`src/rtl/sram_arb_pkg.sv`:
```
// Shared types for the two-port SRAM arbiter: arbitration mode, port id and
// the read-return tag carried alongside each downstream read.
package sram_arb_pkg;

    typedef enum logic {
        ARB_FIXED = 1'b0,
        ARB_RR    = 1'b1
    } arb_mode_e;

    typedef logic port_id_t;

    typedef struct packed {
        logic     valid;
        port_id_t id;
    } rd_tag_t;

    localparam port_id_t PORT0 = 1'b0;
    localparam port_id_t PORT1 = 1'b1;

    function automatic port_id_t other_port(input port_id_t p);
        return port_id_t'(~p);
    endfunction

endpackage

```
`src/rtl/sram_arb_rdtag_pipe.sv`:
```
// Fixed-depth shift pipe of read tags; its head lines up with the controller's
// read-data-valid exactly RD_LAT cycles after the read was issued.
module sram_arb_rdtag_pipe
    import sram_arb_pkg::*;
#(
    parameter int unsigned RD_LAT = 1
) (
    input  logic    clk,
    input  logic    reset_n,
    input  rd_tag_t push_tag,
    output rd_tag_t head_tag
);

    rd_tag_t [RD_LAT-1:0] stage_reg;
    rd_tag_t [RD_LAT-1:0] stage_next;

    genvar gi;
    generate
        for (gi = 0; gi < int'(RD_LAT); gi++) begin : g_stage
            if (gi == 0) begin : g_first
                assign stage_next[gi] = push_tag;
            end else begin : g_rest
                assign stage_next[gi] = stage_reg[gi-1];
            end
        end
    endgenerate

    always_ff @(posedge clk or negedge reset_n) begin
        if (!reset_n) begin
            stage_reg <= '0;
        end else begin
            stage_reg <= stage_next;
        end
    end

    assign head_tag = stage_reg[RD_LAT-1];

endmodule

```
`src/rtl/avalon_sram_arbiter.sv`:
```
// Two-master Avalon-MM arbiter in front of one SRAM controller: zero-cycle
// grant, one command per cycle, read data steered back by a tag pipe.
module avalon_sram_arbiter
    import sram_arb_pkg::*;
#(
    parameter int AW         = 18,
    parameter int DW         = 16,
    parameter int RD_LAT     = 1,
    parameter int ARB_MODE   = 0,
    parameter int STARVE_MAX = 8
) (
    input  logic            clk,
    input  logic            reset_n,

    input  logic            p0_read,
    input  logic            p0_write,
    input  logic [AW-1:0]   p0_address,
    input  logic [DW-1:0]   p0_writedata,
    input  logic [DW/8-1:0] p0_byteenable,
    output logic            p0_waitrequest,
    output logic [DW-1:0]   p0_readdata,
    output logic            p0_readdatavalid,

    input  logic            p1_read,
    input  logic            p1_write,
    input  logic [AW-1:0]   p1_address,
    input  logic [DW-1:0]   p1_writedata,
    input  logic [DW/8-1:0] p1_byteenable,
    output logic            p1_waitrequest,
    output logic [DW-1:0]   p1_readdata,
    output logic            p1_readdatavalid,

    output logic            m_read,
    output logic            m_write,
    output logic [AW-1:0]   m_address,
    output logic [DW-1:0]   m_writedata,
    output logic [DW/8-1:0] m_byteenable,
    input  logic [DW-1:0]   m_readdata,
    input  logic            m_readdatavalid
);

    localparam int        CW         = (STARVE_MAX < 1) ? 1 : $clog2(STARVE_MAX + 1);
    localparam logic [CW-1:0] STARVE_LIM = CW'(STARVE_MAX);
    localparam arb_mode_e MODE       = (ARB_MODE == 1) ? ARB_RR : ARB_FIXED;

    logic          req0;
    logic          req1;
    logic          gnt0;
    logic          gnt1;
    logic          any_gnt;
    port_id_t      gnt_id;
    logic          sel_read;
    logic          sel_write;
    logic [CW-1:0] starve_cnt_reg;
    logic [CW-1:0] starve_cnt_next;
    port_id_t      rr_ptr_reg;
    port_id_t      rr_ptr_next;
    rd_tag_t       push_tag;
    rd_tag_t       head_tag;
    logic [1:0]    rdv_vec;

    assign req0 = p0_read | p0_write;
    assign req1 = p1_read | p1_write;

    // Grant is purely combinational so an uncontended request is accepted in its first cycle.
    always_comb begin
        gnt0 = 1'b0;
        gnt1 = 1'b0;
        if (MODE == ARB_RR) begin
            if (req0 && req1) begin
                gnt1 = (rr_ptr_reg == PORT1);
                gnt0 = !gnt1;
            end else begin
                gnt0 = req0;
                gnt1 = req1;
            end
        end else begin
            gnt1 = req1 && (!req0 || (starve_cnt_reg == STARVE_LIM));
            gnt0 = req0 && !gnt1;
        end
        if (!reset_n) begin
            gnt0 = 1'b0;
            gnt1 = 1'b0;
        end
    end

    assign any_gnt = gnt0 | gnt1;
    assign gnt_id  = gnt1 ? PORT1 : PORT0;

    assign p0_waitrequest = !reset_n || (req0 && !gnt0);
    assign p1_waitrequest = !reset_n || (req1 && !gnt1);

    // A command with both read and write set is treated as a write.
    always_comb begin
        sel_read     = gnt1 ? p1_read       : p0_read;
        sel_write    = gnt1 ? p1_write      : p0_write;
        m_address    = gnt1 ? p1_address    : p0_address;
        m_writedata  = gnt1 ? p1_writedata  : p0_writedata;
        m_byteenable = gnt1 ? p1_byteenable : p0_byteenable;
        m_write      = any_gnt && sel_write;
        m_read       = any_gnt && sel_read && !sel_write;
    end

    always_comb begin
        starve_cnt_next = starve_cnt_reg;
        if (!req1 || gnt1) begin
            starve_cnt_next = '0;
        end else if (starve_cnt_reg != STARVE_LIM) begin
            starve_cnt_next = starve_cnt_reg + CW'(1);
        end
        rr_ptr_next = any_gnt ? other_port(gnt_id) : rr_ptr_reg;
    end

    always_ff @(posedge clk or negedge reset_n) begin
        if (!reset_n) begin
            starve_cnt_reg <= '0;
            rr_ptr_reg     <= PORT0;
        end else begin
            starve_cnt_reg <= starve_cnt_next;
            rr_ptr_reg     <= rr_ptr_next;
        end
    end

    assign push_tag = '{valid: m_read, id: gnt_id};

    sram_arb_rdtag_pipe #(
        .RD_LAT (RD_LAT)
    ) u_rdtag_pipe (
        .clk      (clk),
        .reset_n  (reset_n),
        .push_tag (push_tag),
        .head_tag (head_tag)
    );

    // Data fans out to both ports; only the tagged port sees valid.
    genvar gi;
    generate
        for (gi = 0; gi < 2; gi++) begin : g_ret
            assign rdv_vec[gi] = head_tag.valid && m_readdatavalid &&
                                 (head_tag.id == port_id_t'(gi));
        end
    endgenerate

    assign p0_readdatavalid = rdv_vec[0];
    assign p1_readdatavalid = rdv_vec[1];
    assign p0_readdata      = m_readdata;
    assign p1_readdata      = m_readdata;

    a_p0_rw_exclusive: assert property (@(posedge clk) disable iff (!reset_n)
        !(p0_read && p0_write));
    a_p1_rw_exclusive: assert property (@(posedge clk) disable iff (!reset_n)
        !(p1_read && p1_write));
    a_tag_matches_valid: assert property (@(posedge clk) disable iff (!reset_n)
        head_tag.valid == m_readdatavalid);

endmodule

```
`config.mk`:
```
export PLATFORM = ihp-sg13g2
export DESIGN_NAME = avalon_sram_arbiter
export DESIGN_NICKNAME = d
export VERILOG_FILES = /design/src/rtl/sram_arb_pkg.sv /design/src/rtl/sram_arb_rdtag_pipe.sv /design/src/rtl/avalon_sram_arbiter.sv
export SDC_FILE = /design/constraint.sdc
export NUM_CORES = 1
export LEC_CHECK = 0
export BUFFER_PORTS_ARGS = -buffer_cell sg13g2_buf_2
export CAP_MARGIN = 20
export CORE_MARGIN = 25
export CORE_UTILIZATION = 34
export DETAILED_ROUTE_END_ITERATION = 12
export PLACE_DENSITY = 0.95
export SLEW_MARGIN = 20
export SYNTH_ARGS = -nofsm -noshare
export SYNTH_HDL_FRONTEND = slang
export SYNTH_HIERARCHICAL = 1
export SYNTH_SLANG_ARGS = --single-unit
```
`constraint.sdc`:
```
create_clock -name clk -period 2.5 [get_ports clk]
set_clock_uncertainty 0.05 [all_clocks]
set_input_delay 0.125 -clock clk [delete_from_list [all_inputs] [get_ports clk]]
set_output_delay 0.125 -clock clk [all_outputs]
set_load 0.02 [all_outputs]
```
* Word level (Yosys, flattened, before mapping)
Cells that the tools add are included.
** Storage, ports and cells
- Register bits after elaboration :: 6
- Input bits :: 95
** Cells by class
- $add $sub $neg :: 1
- Equality and inequality tests :: 2
- Muxes and demuxes :: 10
- Bitwise gates (word level) :: 4
- Reductions and logical operators :: 22
** Operators with widths (number)
- two-way mux 18 bit :: 1
- two-way mux 16 bit :: 1
- logical AND 1 bit :: 10
- two-way mux 4 bit :: 2
- zero test 1 bit :: 7
- two-way mux 1 bit :: 5
- adder 4 x 1 -> 4 bit, second input constant :: 1
- == test 4 bit, second input constant :: 1
- logical OR 1 bit :: 4
- inequality test 4 bit, second input constant :: 1
- OR 1 bit :: 3
- two-way mux 2 bit :: 1
- nonzero test 2 bit :: 1
- inverter 1 bit :: 1

* Logic depth before layout (Yosys ltp)
Gate-level depths: netlist of the first run.
- Depth after elaboration :: 10
- Depth in mapped cells :: 6

* Hierarchy
Netlist of the first run, hierarchy kept.
** Modules (own cells, without submodules)
- avalon_sram_arbiter :: times used 1, cells an instance 111, area an instance 1589.4 um2
- sram_arb_rdtag_pipe :: times used 1, cells an instance 2, area an instance 98.0 um2

* Worst setup path after synthesis of the first run
No wires, ideal clock.
- Path type :: flip-flop to output port
- From :: register starve_cnt_reg[0]
- To :: output m_address[0]
- Arrival :: 1096 ps
- Data required time :: 2325 ps
- Setup slack :: 1229 ps
- Stages on the path, launching flop included :: 6
- Buffers on the path :: 2
- Path through :: dfrbpq_1 -> or4_2 -> a221oi_1 -> buf_8 -> buf_16 -> mux2_1
** On the way
- Cells in the longest elaborated chain, start to end :: 5
** RTL lines
- start, declared :: RTL line avalon_sram_arbiter.sv:54 : logic [CW-1:0] starve_cnt_reg;
- start signal, assigned :: RTL line avalon_sram_arbiter.sv:119 : starve_cnt_reg <= starve_cnt_next;
- == test 4 bit :: RTL line avalon_sram_arbiter.sv:78 : gnt1 = req1 && (!req0 || (starve_cnt_reg == STARVE_LIM));
- logical OR 1 bit :: RTL line avalon_sram_arbiter.sv:78
- logical AND 1 bit :: RTL line avalon_sram_arbiter.sv:78
- two-way mux 1 bit :: RTL line avalon_sram_arbiter.sv:81 : if (!reset_n) begin
- two-way mux 18 bit :: RTL line avalon_sram_arbiter.sv:97 : m_address = gnt1 ? p1_address : p0_address;
- end, declared :: RTL line avalon_sram_arbiter.sv:35 : output logic [AW-1:0] m_address,
Every way passes these cells.

* Worst setup path in the final report of the first run
- From :: register starve_cnt_reg[0]
- To :: output m_writedata[0]
** On the way
- Cells in the longest elaborated chain, start to end :: 5
** RTL lines
- == test 4 bit :: RTL line avalon_sram_arbiter.sv:78
- logical OR 1 bit :: RTL line avalon_sram_arbiter.sv:78
- logical AND 1 bit :: RTL line avalon_sram_arbiter.sv:78
- two-way mux 1 bit :: RTL line avalon_sram_arbiter.sv:81
- two-way mux 16 bit :: RTL line avalon_sram_arbiter.sv:98 : m_writedata = gnt1 ? p1_writedata : p0_writedata;
- end, declared :: RTL line avalon_sram_arbiter.sv:36 : output logic [DW-1:0] m_writedata,
Every way passes these cells.

==> out/results.ini, run 1 <==
[die]
die_y_um=120
initial_core_util_pct=35.6
die_w_um=120
tap_cells=0
ios=169
row_count=18
coreArea_um2=4740
die_area_um2=14500

[finish]
largest_reg_flops=4
fill_cells=278
nNetsFinal=305
diodes=0
drive_gt1_share_pct=63.9
syn2layout_area_growth_pct=47.3

[sta]
setup_viol=0
hold_viol=0
period_needed_ns=1.88
worst_slew_pin_slew_ns=0.307
drv_fanout=0
slew_viol_final=0
fin_tns_setup_ns=0
rsz0062_at_grt=no
fin_crit_sh_pct=75.1
fmax_mhz=533
relSlewSlack_pct=87.7

[power]
p_total_mw=0.484
p_leak_nw=160
peakVddDrop_uv=4200
powerDensity_nw_per_um2=195

[critical_path]
path_common_cell=buf_1
cp_cell_sequence=or4_2, a221oi_1, buf_1, buf_1, mux2_1, buf_2
path_max_fanout=8
path_class=reg -> out
slowest_stage=or4_2
arrival_ns=1.70
cp_slowest_stage_delay_ns=0.30
cp-startpoint=starve_cnt_reg[0]
critPathCaptureType=output port
crit_required_ns=2.33
worstSetupStartpointType=flip-flop
r2r-start=starve_cnt_reg[0]

[route]
vias=1027
first_pass_iters=4
drc=0
initialDrtViolationCount=69
detail-route-antenna-nets=0
wl_per_cell_um=32.8
drt-total-wl_um=6830
routed_via_density=4.94

[synthesis]
yosysTopAreaCell=mux2_1
synth_seq_cells=6
yosysMostFrequentCell=buf_1
yosysUniqueCellTypes=26
synth.top_cells.by_count=buf_1, mux2_1, mux2_2
synth_seq_area_share_pct=17.4
synthTopCellsByArea=mux2_1, dfrbpq_1, buf_1
syn-cell-area_um2=1690
syn_nets=208
yosysWarningCount=4
ys.flop_type=dfrbpq_1
synth_cells=113
avgSynthCellArea_um2=14.9
synth_top_area_share_pct=31.2

[global_route]
grt_pass1_vias=1132
antenna_found_initial=0
grt_overflow_total=0
grt_pass1_wl_um=9190
grt_start_max_net_pins=9
gr-usage-all-layers_pct=6.19

[worst_hold_path]
hp-class=in -> async

[placed_design]
dp_hpwl_um=6300
gp_congestion=0.598
io_buffers=120

[run_status]
status=finished, final reports clean

[job]
max-cap-violations=0

[clock_network]
cts.sinks=6
clkLatencyLatePin_ns=0.16
cts_buffer_depth=2
cts_resized=0
cts-buffers-inserted=3
cts_max_level=1
clk_pin_slew_worst_paths_ns=0.03
cts_hold_buf=0
root_buffer=buf_4
postCtsSetupRepairBufs=0
cts_tree=built

per-layer routing:
metal / share of wire (%) / wire [um] / global-route usage, %
Metal3: 45 / 3100 / 10.3
Metal2: 54 / 3690 / 15.0
Metal4: 0.59 / 40 / 0.0660
Metal5: 0 / 0 / 0
layout by cell type, fill, tap and decap left out, types with 2 or more instances in the layout:
cell type	n
nor3_1	2
buf_2	120
inv_1	3
dfrbpq_1	6
mux2_1	29
o21ai_1	5
nand2_1	5
mux2_2	7
buf_1	8
xnor2_1	2
buf_4	3
nor2_1	4
final cells by class:
type | instances | area (um^2) | share of cell area [%]
inverters | 4 | 27.2 | 1.09
multi-input cells | 67 | 974 | 39.2
flip-flops and latches | 6 | 294 | 11.8
clock buffers | 3 | 43.5 | 1.75
repair buffers | 128 | 1150 | 46.1
worst max-delay path, delay by kind of cell, from the launching register on:
kind / cells / cell delay [ns]
flip-flops: 1 / 0.22
AND/OR/NAND/NOR: 1 / 0.30
buffers and inverters: 3 / 0.59
multiplexers: 1 / 0.22
AO/OA/AOI/OAI: 1 / 0.22
final timing paths:
| kind | slack [ns] | cells after the start | to |
|---|---|---|---|
| min in group clk | 0.15 | 3 | u_rdtag_pipe/head_tag[0] |
| worst min-delay path | 0.1 | 1 | u_rdtag_pipe/head_tag[1] |
| worst max register to register | 1.54 | 2 | u_rdtag_pipe/head_tag[0] |
| max in group asynchronous | 2.06 | 2 | starve_cnt_reg[2] |
| worst min register to register | 0.30 | 1 | starve_cnt_reg[0] |
| worst max-delay path | 0.62 | 6 | m_writedata[0] |
cell families (layout without fill, tap and decap cells):
kind of cell	count (synthesis)	count (layout)	share of synthesized area, %
buffers and inverters	40	135	24.8
muxes	36	36	39.5
and+or+nand+nor	20	20	11.0
AOI/OAI and AO/OA	8	8	4.73
DFF	6	6	17.4
xor gates and xnor gates	3	3	2.58
per-stage QoR:
stage	setup WS [ns]	instance area [um^2]	instances	util (%)	hold WS [ns]
5_1_grt	0.462	2490	208	52.5	0.100
6_report	0.623	2490	208	52.5	0.0996
3_3_place_gp	0.834	2440	205	51.6	0.200
3_5_place_dp	0.776	2440	205	51.6	0.200
2_1_floorplan	1.23	1690	113	-	0.172
4_1_cts	0.607	2490	208	52.5	0.0990
report_power, final:
part	internal [mW]	switching, mW
Sequential	0.170	0.0217
Clock	0.0436	0.0218
Combinational	0.121	0.105
Total	0.335	0.149
No activity file was read; power rests on OpenSTA's default activity.
==> run 2, diff against run 1 <==
- CORE_UTILIZATION: 34 -> 32
- PLACE_DENSITY: 0.95 -> 0.91
- clock period: 2.5 -> 1.8 ns (I/O delays scaled with it)
==> run 2 against run 1 <==
Net effect:
- worst setup slack worse by 0.47 ns
- wire length is 2.0% lower
- design area is 0.88% higher
- non-clock buffer count stayed put
- clock-buffer cell count stayed put
- power is 38% higher
- register-to-register slack worse by 0.80 ns
- highest routed layer unchanged
- final cell count stayed put
- sequential cell count stayed put
- combinational power is 39% higher
- first-iteration DRC count is 23% higher
==> out/results.ini, run 2 (synthesis gave the netlist of run 1 again) <==
[run_status]
status=finished, final reports clean  ; unchanged

[sta]
finalWorstSetupSlack_ns=0.153  ; was 0.623 ns
hold_viol=0  ; unchanged
drv_fanout=0  ; unchanged
relSlewSlack_pct=87.2  ; was 87.7%
period_needed_ns=1.65
fmax_mhz=607
fin_crit_sh_pct=91.5
fin_tns_setup_ns=0  ; unchanged
rsz0062_at_grt=no  ; unchanged
setup_viol=0  ; unchanged
slew_viol_final=0  ; unchanged
worst_slew_pin_slew_ns=0.320  ; was 0.307 ns

[power]
p_leak_nw=170  ; was 160 nW
p_int_mw=0.469  ; was 0.335 mW
p_clk_share_pct=13.3  ; was 13.5%
switching_share_pct=30.0  ; was 30.7%
switching_power_mw=0.201  ; was 0.149 mW
p_total_mw=0.670  ; was 0.484 mW
p_seq_share_pct=39.6  ; about the same
peakVddDrop_uv=5950  ; was 4200 uV
powerDensity_nw_per_um2=267  ; was 195 nW/um^2
share_comb_of_total_power_pct=47.1  ; was 46.8%

[die]
die_w_um=123  ; was 120 um
tap_cells=0  ; unchanged
coreArea_um2=4900  ; was 4740 um^2
die_y_um=123  ; was 120 um
row_count=18  ; unchanged
die_area_um2=15000  ; was 14500 um^2
ios=169  ; unchanged
initial_core_util_pct=34.4  ; was 35.6%

[clock_network]
cts_buffer_depth=2  ; unchanged
cts_max_level=1  ; unchanged
root_buffer=buf_4  ; unchanged
cts.sinks=6  ; unchanged
cts-buffers-inserted=3  ; unchanged
cts_hold_buf=0  ; unchanged
clk_pin_slew_worst_paths_ns=0.03  ; about the same
cts_tree=built  ; unchanged
clkLatencyLatePin_ns=0.16  ; about the same

[route]
drc=0  ; unchanged
vias=1027  ; unchanged
routed_via_density=4.94  ; unchanged
wl_metal3_um=3030  ; was 3100 um
wl_metal4_um=99  ; was 40 um
detail-route-antenna-nets=0  ; unchanged
initialDrtViolationCount=85  ; was 69
first_pass_iters=4  ; unchanged
wl_metal2_um=3560  ; was 3690 um
drt-total-wl_um=6690  ; was 6830 um
wl_per_cell_um=32.2  ; was 32.8 um

[finish]
fin_area_um2=2510  ; was 2490 um^2
layout_common_cells=buf_2, mux2_1, mux2_2  ; was buf_2, mux2_1, buf_1
final_common_cell=buf_2  ; unchanged
nNetsFinal=305  ; unchanged
drive_gt1_share_pct=66.8  ; was 63.9%
finish.utilization_pct=51.2  ; was 52.5%
diodes=0  ; unchanged
largest_reg_flops=4  ; unchanged
syn2layout_area_growth_pct=48.6  ; was 47.3%

[global_route]
grt_pass1_wl_um=9300  ; was 9190 um
grt_start_max_net_pins=9  ; unchanged
gr-usage-all-layers_pct=5.79  ; was 6.19%
antenna_found_initial=0  ; unchanged
grt_pass1_vias=1111  ; was 1132
grt_overflow_total=0  ; unchanged

[critical_path]
cp_cell_sequence=or4_2, a221oi_1, buf_2, buf_4, buf_2, mux2_2, buf_2  ; was or4_2, a221oi_1, buf_1, buf_1, mux2_1, buf_2
path_max_fanout=8  ; unchanged
arrival_ns=1.51  ; was 1.70 ns
reg2reg_depth=4  ; was 2
worstSetupStartpointType=flip-flop  ; unchanged
worst-path-buf-inv=4  ; was 3
critPathCaptureType=output port  ; unchanged
cp_slowest_stage_delay_ns=0.30  ; about the same
cpLargestDelayFamily=buffers and inverters  ; unchanged
path_class=reg -> out  ; unchanged
crit_required_ns=1.66  ; was 2.33 ns
slowest_stage=or4_2  ; unchanged
path_common_cell=buf_2  ; was buf_1
crit_cells=7  ; was 6

[placed_design]
gp_congestion=0.593  ; was 0.598
dp_hpwl_um=6190  ; was 6300 um
dp_slack_ns=0.217  ; was 0.776 ns
placement.cell_area_um2=2440  ; about the same
io_buffers=120  ; unchanged

[worst_hold_path]
hp-class=in -> async  ; unchanged

[job]
max-cap-violations=0  ; unchanged

[run 2: worst paths after layout]
check,start,to,slack [ns]
setup / recovery,starve_cnt_reg[0],m_writedata[15],0.15
hold / removal,reset_n,u_rdtag_pipe/head_tag[1],0.10
setup reg to reg,starve_cnt_reg[0],u_rdtag_pipe/head_tag[0],0.74
hold reg to reg,starve_cnt_reg[0],starve_cnt_reg[0],0.28
max in group asynchronous,reset_n,starve_cnt_reg[3],1.40
min in group clk,reset_n,u_rdtag_pipe/head_tag[1],0.11
[run 2: area by class of cell]
class                   count  area, um^2
clock buffers               3        43.5
multi-input cells          67         974
flip-flops and latches      6         294
inverters                   4        27.2
fillers                   295        2390
repair buffers            128        1170
[run 2: power by group through the flow]
| stage | Sequential, mW | Clock [mW] | Combinational (mW) |
|---|---|---|---|
| final | 0.266 | 0.0889 | 0.316 |
| after global routing | 0.269 | 0.0985 | 0.342 |
| after CTS | 0.265 | 0.0914 | 0.316 |
| after detailed placement | 0.267 | 0 | 0.314 |
| after global placement | 0.264 | 0 | 0.309 |
| after floorplan | 0.261 | 0 | 0.235 |
[run 2: layer usage]
metal,global-route usage (%),share of wire [%]
Metal5,0,0
Metal3,9.27,45
Metal4,0.0298,1.5
Metal2,14.4,53
[run 2: what timing repair did]
action	4_1_cts	5_1_grt
setup buffers	0	1
gates resized for setup	0	5
endpoints found under the setup margin	0	26
[run 2: through the flow]
step	cells	hold slack, ns
2_1_floorplan	113	0.137
3_3_place_gp	204	0.130
3_5_place_dp	204	0.130
4_1_cts	207	0.102
5_1_grt	208	0.105
6_report	208	0.104
==> run 3, diff against run 2 <==
- CORE_UTILIZATION: 32 -> 29
- PLACE_DENSITY: 0.91 -> 0.87
- clock period: 1.8 -> 1.5 ns (I/O delays scaled with it)
==> run 3 against run 2 <==
Net effect:
- the flow now finishes with violations (setup timing)
- non-clock buffer count increased by 8
- first-iteration DRC count up 38%
- clock power grew 25%
- via count grew 5.9%
- utilization grew 1.0 points
- worst setup slack got worse by 0.16 ns
- design area rose by 13%
- power up 34%
- wire length increased by 12%
- final cell count is 3.8% higher
- combinational power increased by 54%
- worst hold slack got worse by 0.045 ns
- largest power group unchanged
==> out/results.ini, run 3 (synthesis gave the netlist of run 1 again) <==
[run_status]
status=finished, violations left  ; was finished, final reports clean
violations=setup timing

[route]
wl_metal3_um=2890  ; was 3030 um
wl_per_cell_um=34.8  ; was 32.2 um
initialDrtViolationCount=117  ; was 85
first_pass_iters=4  ; unchanged
routed_via_density=5.04  ; was 4.94
drc=0  ; unchanged
drt-total-wl_um=7520  ; was 6690 um
vias=1088  ; was 1027
detail-route-antenna-nets=0  ; unchanged
wl_metal2_um=4460  ; was 3560 um
wl_metal4_um=174  ; was 99 um

[power]
powerDensity_nw_per_um2=317  ; was 267 nW/um^2
peakVddDrop_uv=2790  ; was 5950 uV
p_leak_nw=190  ; was 170 nW

[sta]
worst_slew_pin_slew_ns=0.261  ; was 0.320 ns
fin_crit_sh_pct=100
fmax_mhz=663
relSlewSlack_pct=89.6  ; was 87.2%
hold_viol=0  ; unchanged
period_needed_ns=1.51
slew_viol_final=0  ; unchanged
finalWorstSetupSlack_ns=-0.00748  ; was 0.153 ns
hold_slack_ns=0.0590  ; was 0.104 ns
rsz0062_at_grt=yes  ; was no
fin_tns_setup_ns=-0.0240  ; was 0 ns
setup_viol=8  ; was 0
drv_fanout=0  ; unchanged

[finish]
layout_common_cells=buf_2, mux2_1, buf_8  ; was buf_2, mux2_1, mux2_2
diodes=0  ; unchanged
drive_gt1_share_pct=65.7  ; was 66.8%
syn2layout_area_growth_pct=68.5  ; was 48.6%
final_common_cell=buf_2  ; unchanged
largest_reg_flops=4  ; unchanged
fin_area_um2=2840  ; was 2510 um^2
nNetsFinal=313  ; was 305
fin_cells=216  ; was 208
fill_cells=320  ; was 295

[die]
tap_cells=0  ; unchanged
die_w_um=126  ; was 123 um
row_count=19  ; was 18
initial_core_util_pct=31.0  ; was 34.4%
ios=169  ; unchanged
coreArea_um2=5450  ; was 4900 um^2
die_y_um=126  ; was 123 um
die_area_um2=15900  ; was 15000 um^2

[placed_design]
dpl.cell_count=207  ; was 204
gp_congestion=0.607  ; was 0.593
placement.cell_area_um2=2460  ; was 2440 um^2
dp_hpwl_um=6740  ; was 6190 um
io_buffers=120  ; unchanged

[critical_path]
rr_endpoint=u_rdtag_pipe/head_tag[0]  ; unchanged
reg2reg_depth=5  ; was 4
path_max_fanout=7  ; was 8
rrSetupSlack_ns=0.39  ; was 0.74 ns
arrival_ns=1.38  ; was 1.51 ns
r2r-start=starve_cnt_reg[3]  ; was starve_cnt_reg[0]
path_class=reg -> out  ; unchanged
critPathCaptureType=output port  ; unchanged
crit_required_ns=1.37  ; was 1.66 ns
worstSetupStartpointType=flip-flop  ; unchanged

[global_route]
grt_pass1_wl_um=9560  ; was 9300 um
gr-usage-all-layers_pct=5.83  ; was 5.79%
grt_start_max_net_pins=9  ; unchanged
antenna_found_initial=0  ; unchanged
grt_pass1_vias=1148  ; was 1111
grt_overflow_total=0  ; unchanged

[clock_network]
clkLatencyLatePin_ns=0.16  ; about the same
cts_buffer_depth=2  ; unchanged
clk_pin_slew_worst_paths_ns=0.03  ; about the same
root_buffer=buf_4  ; unchanged
cts_tree=built  ; unchanged
cts.sinks=6  ; unchanged
cts-buffers-inserted=3  ; unchanged
cts_max_level=1  ; unchanged

[worst_hold_path]
hp-class=in -> async  ; unchanged

[job]
max-cap-violations=0  ; unchanged

## run 3: how the worst max path moves through the flow
| stage | from | to | slack [ns] | cells after the start |
|---|---|---|---|---|
| 6_report | starve_cnt_reg[3] | m_address[0] | -0.007 | 7 |
| 5_1_grt | starve_cnt_reg[3] | m_address[0] | -0.08 | 7 |
| 4_1_cts | starve_cnt_reg[3] | m_writedata[6] | -0.01 | 7 |
| 3_5_place_dp | starve_cnt_reg[3] | m_address[11] | 0.05 | 7 |
| 3_3_place_gp | starve_cnt_reg[3] | m_writedata[1] | 0.09 | 7 |
| 2_1_floorplan | starve_cnt_reg[0] | m_address[0] | 0.28 | 5 |
## run 3: per-layer routing
layer	track usage (%)	part of all wire, %	vias to the layer above
Metal2	16.0	59	491
Metal1	-	-	573
Metal4	0	2.3	0
Metal5	0	0	-
Metal3	8.29	38	24
## run 3: where the power goes
group | switching, mW | internal (mW)
Clock | 0.0380 | 0.0728
Sequential | 0.0193 | 0.285
Combinational | 0.210 | 0.277
## run 3: area by class of cell
| cell class | instances | area, um^2 | share of cell area [%] |
|---|---|---|---|
| repair buffers | 136 | 1500 | 52.8 |
| multi-input cells | 67 | 974 | 34.3 |
| flip-flops and latches | 6 | 296 | 10.4 |
| clock buffers | 3 | 43.5 | 1.53 |
| inverters | 4 | 27.2 | 0.957 |
## run 3: timing repair
action                                  CTS  global route
gates resized for setup                   6            27
hold buffers                              0             0
pin swaps                                 0             2
endpoints found under the setup margin   34            36
setup buffers                             1             5
## run 3: metrics by stage
step	worst slack, ns	util, %	power [mW]
floorplan	0.279	-	0.595
global placement	0.0936	45.2	0.703
detailed placement	0.0476	45.2	0.712
CTS	-0.0127	46.4	0.831
global route	-0.0795	52.2	0.950
finish	-0.00748	52.2	0.902
## run 3: critical path, stage by stage (launching register included)
cell and delay, ns:
dfrbpq_2 0.19, inv_4 0.03, or4_2 0.26, a221oi_1 0.16, buf_4 0.19, buf_8 0.11, mux2_1 0.18, buf_8 0.09
